===== src/rtl/display_scanout.sv =====
// display_scanout: video timing generator, frame-store read-address generator
// and RGB565->RGB888 colour expander in one block.
//
// The counters (hc, vc) drive the frame-store read port directly. The timing
// derived from them is delayed by RD_LAT stages so that it lines up with the
// returned pixel. Everything then lands in one output register, which makes
// counter-to-pin latency RD_LAT+1 cycles.
//
// Optional feature: define TEST_PATTERN_EN to build an 8-bar colour test
// pattern, selected at run time by test_en. Without the macro, test_en is
// ignored and no bar logic exists.
//
// Handshake note: there is no flow control. rd_en is a pure request strobe
// (high in the active area). px_data must be valid exactly RD_LAT cycles
// after the matching rd_x/rd_y, with no back-pressure in either direction.

module display_scanout #(
  parameter int H_ACTIVE    = 640,
  parameter int H_FP        = 16,
  parameter int H_SYNC      = 96,
  parameter int H_BP        = 48,
  parameter int V_ACTIVE    = 480,
  parameter int V_FP        = 10,
  parameter int V_SYNC      = 2,
  parameter int V_BP        = 33,
  parameter int SYNC_POL    = 0,
  parameter int CORDW       = 10,
  parameter int SCALE_SHIFT = 0,
  parameter int RD_LAT      = 2,
  parameter int EXPAND_MODE = 1
) (
  input  logic             clk_pix,
  input  logic             rst_pix,
  output logic [CORDW-1:0] rd_x,
  output logic [CORDW-1:0] rd_y,
  output logic             rd_en,
  input  logic [15:0]      px_data,
  input  logic             test_en,
  output logic [CORDW-1:0] sx,
  output logic [CORDW-1:0] sy,
  output logic             de,
  output logic             hsync,
  output logic             vsync,
  output logic [7:0]       r,
  output logic [7:0]       g,
  output logic [7:0]       b,
  output logic             frame_start,
  output logic             line_start
);

  localparam int H_TOTAL = H_ACTIVE + H_FP + H_SYNC + H_BP;
  localparam int V_TOTAL = V_ACTIVE + V_FP + V_SYNC + V_BP;

  localparam logic [CORDW-1:0] H_LAST   = CORDW'(H_TOTAL - 1);
  localparam logic [CORDW-1:0] V_LAST   = CORDW'(V_TOTAL - 1);
  localparam logic [CORDW-1:0] H_ACT    = CORDW'(H_ACTIVE);
  localparam logic [CORDW-1:0] V_ACT    = CORDW'(V_ACTIVE);
  localparam logic [CORDW-1:0] HS_FIRST = CORDW'(H_ACTIVE + H_FP);
  localparam logic [CORDW-1:0] HS_LAST  = CORDW'(H_ACTIVE + H_FP + H_SYNC - 1);
  localparam logic [CORDW-1:0] VS_FIRST = CORDW'(V_ACTIVE + V_FP);
  localparam logic [CORDW-1:0] VS_LAST  = CORDW'(V_ACTIVE + V_FP + V_SYNC - 1);
  localparam logic             SYNC_ACT = (SYNC_POL != 0);

  // Counters must be able to hold the last position of a line and a frame.
  if ((H_TOTAL - 1) >= (1 << CORDW) || (V_TOTAL - 1) >= (1 << CORDW)) begin : g_bad_cordw
    $error("display_scanout: CORDW too narrow for H_TOTAL-1 / V_TOTAL-1");
  end
  if (RD_LAT < 0) begin : g_bad_lat
    $error("display_scanout: RD_LAT must be >= 0");
  end

  // One bundle of timing information, carried down the alignment pipeline.
  typedef struct packed {
    logic [CORDW-1:0] x;
    logic [CORDW-1:0] y;
    logic             de;
    logic             hs;
    logic             vs;
    logic             fs;
    logic             ls;
  } tim_t;

  localparam tim_t TIM_IDLE = '{x: '0, y: '0, de: 1'b0, hs: ~SYNC_ACT,
                                vs: ~SYNC_ACT, fs: 1'b0, ls: 1'b0};

  logic [CORDW-1:0] hc_q, hc_d;
  logic [CORDW-1:0] vc_q, vc_d;
  tim_t             tim_c;
  tim_t             tim_al;

  // Raster position: hc wraps every line, vc advances on each hc wrap.
  always_comb begin
    hc_d = hc_q + CORDW'(1);
    vc_d = vc_q;
    if (hc_q == H_LAST) begin
      hc_d = '0;
      if (vc_q == V_LAST) vc_d = '0;
      else                vc_d = vc_q + CORDW'(1);
    end
  end

  // Counter registers; reset parks them on pixel (0,0).
  always_ff @(posedge clk_pix or posedge rst_pix) begin
    if (rst_pix) begin
      hc_q <= '0;
      vc_q <= '0;
    end else begin
      hc_q <= hc_d;
      vc_q <= vc_d;
    end
  end

  // Undelayed timing decoded from the counters.
  always_comb begin
    tim_c    = TIM_IDLE;
    tim_c.x  = hc_q;
    tim_c.y  = vc_q;
    tim_c.de = (hc_q < H_ACT) && (vc_q < V_ACT);
    tim_c.hs = ((hc_q >= HS_FIRST) && (hc_q <= HS_LAST)) ? SYNC_ACT : ~SYNC_ACT;
    tim_c.vs = ((vc_q >= VS_FIRST) && (vc_q <= VS_LAST)) ? SYNC_ACT : ~SYNC_ACT;
    tim_c.fs = (hc_q == '0) && (vc_q == '0);
    tim_c.ls = (hc_q == '0);
  end

  // Frame-store request in the counter cycle; blanking addresses are don't-care.
  assign rd_x  = hc_q >> SCALE_SHIFT;
  assign rd_y  = vc_q >> SCALE_SHIFT;
  assign rd_en = tim_c.de;

  if (RD_LAT == 0) begin : g_no_lat
    assign tim_al = tim_c;
  end else begin : g_lat
    tim_t pipe_q [RD_LAT];

    // Delay timing by the memory read latency.
    always_ff @(posedge clk_pix or posedge rst_pix) begin
      if (rst_pix) begin
        for (int i = 0; i < RD_LAT; i++) pipe_q[i] <= TIM_IDLE;
      end else begin
        pipe_q[0] <= tim_c;
        for (int i = 1; i < RD_LAT; i++) pipe_q[i] <= pipe_q[i-1];
      end
    end

    assign tim_al = pipe_q[RD_LAT-1];
  end

  logic [7:0] r_d, g_d, b_d;

`ifdef TEST_PATTERN_EN
  localparam int BAR_W = (H_ACTIVE / 8 > 0) ? H_ACTIVE / 8 : 1;
  logic [CORDW-1:0] bar_idx;
  logic [2:0]       bar_sel;
  logic [23:0]      bar_rgb;

  // Bar colour chosen from the aligned screen x; anything past bar 7 is black.
  always_comb begin
    bar_idx = tim_al.x / CORDW'(BAR_W);
    bar_sel = (bar_idx > CORDW'(7)) ? 3'd7 : bar_idx[2:0];
    case (bar_sel)
      3'd0:    bar_rgb = 24'hFFFFFF;
      3'd1:    bar_rgb = 24'hFFFF00;
      3'd2:    bar_rgb = 24'h00FFFF;
      3'd3:    bar_rgb = 24'h00FF00;
      3'd4:    bar_rgb = 24'hFF00FF;
      3'd5:    bar_rgb = 24'hFF0000;
      3'd6:    bar_rgb = 24'h0000FF;
      default: bar_rgb = 24'h000000;
    endcase
  end
`else
  logic unused_test_en;
  assign unused_test_en = test_en;
`endif

  // Colour expansion, optional test bars, then blanking outside the active area.
  always_comb begin
    if (EXPAND_MODE != 0) begin
      r_d = {px_data[15:11], px_data[15:13]};
      g_d = {px_data[10:5],  px_data[10:9]};
      b_d = {px_data[4:0],   px_data[4:2]};
    end else begin
      r_d = {px_data[15:11], 3'b000};
      g_d = {px_data[10:5],  2'b00};
      b_d = {px_data[4:0],   3'b000};
    end
`ifdef TEST_PATTERN_EN
    if (test_en) {r_d, g_d, b_d} = bar_rgb;
`endif
    if (!tim_al.de) begin
      r_d = '0;
      g_d = '0;
      b_d = '0;
    end
  end

  logic [CORDW-1:0] sx_q, sy_q;
  logic             de_q, hs_q, vs_q, fs_q, ls_q;
  logic [7:0]       r_q, g_q, b_q;

  // Output register: aligned timing and colour change together on this edge.
  always_ff @(posedge clk_pix or posedge rst_pix) begin
    if (rst_pix) begin
      sx_q <= '0;
      sy_q <= '0;
      de_q <= 1'b0;
      hs_q <= ~SYNC_ACT;
      vs_q <= ~SYNC_ACT;
      fs_q <= 1'b0;
      ls_q <= 1'b0;
      r_q  <= '0;
      g_q  <= '0;
      b_q  <= '0;
    end else begin
      sx_q <= tim_al.x;
      sy_q <= tim_al.y;
      de_q <= tim_al.de;
      hs_q <= tim_al.hs;
      vs_q <= tim_al.vs;
      fs_q <= tim_al.fs;
      ls_q <= tim_al.ls;
      r_q  <= r_d;
      g_q  <= g_d;
      b_q  <= b_d;
    end
  end

  assign sx          = sx_q;
  assign sy          = sy_q;
  assign de          = de_q;
  assign hsync       = hs_q;
  assign vsync       = vs_q;
  assign frame_start = fs_q;
  assign line_start  = ls_q;
  assign r           = r_q;
  assign g           = g_q;
  assign b           = b_q;

endmodule


===== config.mk =====
export PLATFORM = asap7
export DESIGN_NAME = display_scanout
export DESIGN_NICKNAME = d
export VERILOG_FILES = /design/src/rtl/display_scanout.sv
export SDC_FILE = /design/constraint.sdc
export NUM_CORES = 1
export LEC_CHECK = 0
export ABC_AREA = 0
export BUFFER_PORTS_ARGS = -buffer_cell BUFx2_ASAP7_75t_R
export CORE_ASPECT_RATIO = 1.25
export CORE_UTILIZATION = 45
export CORNER = BC
export CTS_BUF_LIST = BUFx8_ASAP7_75t_R BUFx16f_ASAP7_75t_R
export DETAILED_ROUTE_END_ITERATION = 8
export GPL_ROUTABILITY_DRIVEN = 0
export GPL_TIMING_DRIVEN = 0
export PLACE_DENSITY = 0.69
export SYNTH_ARGS = -nofsm -noshare
export SYNTH_HDL_FRONTEND = slang
export SYNTH_SLANG_ARGS = --single-unit

===== constraint.sdc =====
# times in ps, capacitances in fF
create_clock -name clk_pix -period 690 [get_ports clk_pix]
set_input_delay 207 -clock clk_pix [delete_from_list [all_inputs] [get_ports clk_pix]]
set_output_delay 207 -clock clk_pix [all_outputs]
set_load 5 [all_outputs]

==> impl_metrics.py <==
metrics = {
    "status": {
        "status": "finished, final reports clean",
    },
    "synthesis": {
        "synth_cell_types": 31,
        "yosysMostFrequentCell": "INVx1",
        "ys_seq_area_share_pct": 70.3,
        "netlist_top_cells_count": "INVx1, DFFASRHQNx1, BUFx2",
        "synth_cells": 357,
        "avgSynthCellArea_um2": 0.168,
        "yosysTopAreaCell": "DFFASRHQNx1",
        "synth_top_area_share_pct": 70.3,
        "synth_area_leaders": "DFFASRHQNx1, INVx1, BUFx2",
        "ys_seq_elements": 111,
        "synthArstFlopShare_pct": 100,
        "synth_flop_cell": "DFFASRHQNx1",
        "synth.cell_area_um2": 59.9,
        "yosysWarnings": 1,
    },
    "clock_network": {
        "clk_pin_slew_worst_paths_ps": 17,
        "cts-root-buf": "BUFx8",
        "cts_sinks": 111,
        "clock_path_buffers": 2,
        "h-tree-depth": 3,
        "postCtsHoldBufs": 0,
        "numCtsBuffers": 9,
        "postCtsSetupBuffers": 0,
        "clk_latency_ps": 43,
        "post_cts_resized": 0,
        "cts_tree": "done",
    },
    "detailed_routing": {
        "wl_um": 806,
        "drt.antenna.violating_nets": 0,
        "drcViolationCount": 0,
        "drt_first_pass_iters": 2,
        "vias_per_cell": 4.90,
        "wl_per_cell_um": 1.21,
        "via_count": 3266,
        "drt_iter0_markers": 78,
    },
    "die": {
        "chipHeight_um": 14.9,
        "rows": 47,
        "core-area_um2": 130,
        "die_x_um": 12.3,
        "io_pins": 89,
        "die-area_um2": 183,
        "start_util_pct": 46.0,
    },
    "sta": {
        "slew_headroom_pct": 74.8,
        "hold_viol_final": 0,
        "setup-violations-final": 0,
        "finClkSkew_ps": 3.55,
        "rsz0062_at_grt": "no",
        "final.setup.tns_ps": 0,
        "layout_min_cycle_time_ps": 386,
        "slew_violations": 0,
        "fmax_ghz": 2.59,
        "worstMarginPinSlew_ps": 80.8,
        "fin_crit_sh_pct": 56.0,
    },
    "final_layout": {
        "area_growth_pct": 28.7,
        "nFillCells": 710,
        "final_util_pct": 59.2,
        "fin_cells": 667,
        "final_nets": 587,
        "drive_above_1_share_pct": 33.0,
        "diodes": 0,
    },
    "setup_path": {
        "cp_max_fo": 7,
        "start_kind": "flop",
        "path_class": "flop to primary output",
        "cp.required_ps": 483,
        "end_kind": "primary output",
        "crit_arrival_ps": 179,
    },
    "pwr": {
        "ir_drop_mv": 1.80,
        "leakagePower_nw": 35.0,
        "power_density_mw_per_mm2": 4400,
    },
    "global_route": {
        "grt_pass1_vias": 3212,
        "grt_pass1_wl_mm": 1.39,
        "grt_usage_pct": 5.77,
        "overflow": 0,
        "grt_max_degree": 41,
    },
    "min_path": {
        "hold_path_class": "flop to flop",
    },
    "place": {
        "dp.cells": 651,
        "dp_hpwl_um": 639,
        "io_buffers": 87,
    },
    "job": {
        "drv_cap": 0,
    },
}
==> through the flow <==
step	hold WS [ps]	instance area (um^2)	power [mW]	worst slack, ps
floorplan	30.8	64.7	0.181	188
global placement	30.9	73.8	0.187	113
detailed placement	31.1	74.7	0.189	352
CTS	29.5	77.0	0.342	305
global route	29.4	77.0	0.349	299
finish	28.4	77.0	0.339	304
==> routing by layer <==
layer	share of wire, %	up-vias	track usage (%)	wire [um]
M1	-	1296	-	-
M2	31	1766	11.1	251
M3	54	156	12.3	432
M4	9.8	48	2.00	79
M5	5.2	0	2.87	42
M6	0	0	0	0
M7	0	-	0	0
==> cells in the final DEF (no fill, tap or decap), drive strengths merged <==
cell type and instances:
NOR3 1, AND4 2, DFFASRHQN 111, AND3 7, NOR2 5, TIEHI 111, AO21 7, OR4 8
OR5 4, OAI22 1, AO22 1, INV 119, AND2 21, NAND2 2, AND5 1, AO32 1
BUF 142, OR3 7, AOI21 3, OAI21 3, XOR2 1, NAND3 1, XNOR2 9, OR2 5
==> cells by family (layout without fill, tap and decap cells) <==
logic type,count (synthesis),count (layout),share of synthesized area [%]
xor+xnor,10,10,2.75
compound gates,16,16,2.85
simple gates,64,64,10.4
other cells,1,111,0.0731
buf+inv,155,261,13.6
flops,111,111,70.3
==> registers in the layout, summed over array words and instances, names as in the netlist <==
name and flops:
r 5, rd_y 10, sy 10, b 5
line_start 1, g_lat.pipe_q 50, vsync 1, hsync 1
frame_start 1, g 6, rd_x 10, sx 10
de 1
==> power by group <==
group          switching [mW]  leakage (nW)  internal [mW]
combinational          0.0178          21.0        0.00864
sequential           0.000506          12.1          0.158
clock                  0.0783          1.94         0.0759
==> critical path: stages, from the launching register on <==
cell         delay (ps)
DFFASRHQNx1          40
BUFx2                23
OR4x1                33
AND3x1               18
BUFx2                20
==> path summary, 6_finish.rpt <==
path                       slack (ps)  cells after the start                         end                  startpoint
max                               304                      4                       rd_en         rd_y[5]$_DFFE_PP0P_
min reg2reg                        28                      1  g_lat.pipe_q[10]$_DFF_PP0_  g_lat.pipe_q[35]$_DFF_PP0_
min in group asynchronous         176                      2             sy[8]$_DFF_PP0_                     rst_pix
min                                28                      1  g_lat.pipe_q[10]$_DFF_PP0_  g_lat.pipe_q[35]$_DFF_PP0_
max in group asynchronous         404                      4   g_lat.pipe_q[3]$_DFF_PP1_                     rst_pix
max reg2reg                       466                      6         rd_y[8]$_DFFE_PP0P_           rd_x[0]$_DFF_PP0_
==> area by class of cell <==
class / count / area (um^2) / share of cell area, %
sequential: 111 / 42.1 / 54.6
multi-input combinational: 90 / 9.61 / 12.5
timing repair buffer: 90 / 7.30 / 9.48
inverter: 114 / 5.02 / 6.51
tie: 111 / 4.86 / 6.30
buffer: 41 / 3.13 / 4.07
tap: 94 / 2.74 / 3.56
clock buffer: 11 / 1.92 / 2.50
clock inverter: 5 / 0.379 / 0.492
(Power assumes the default switching activity.)
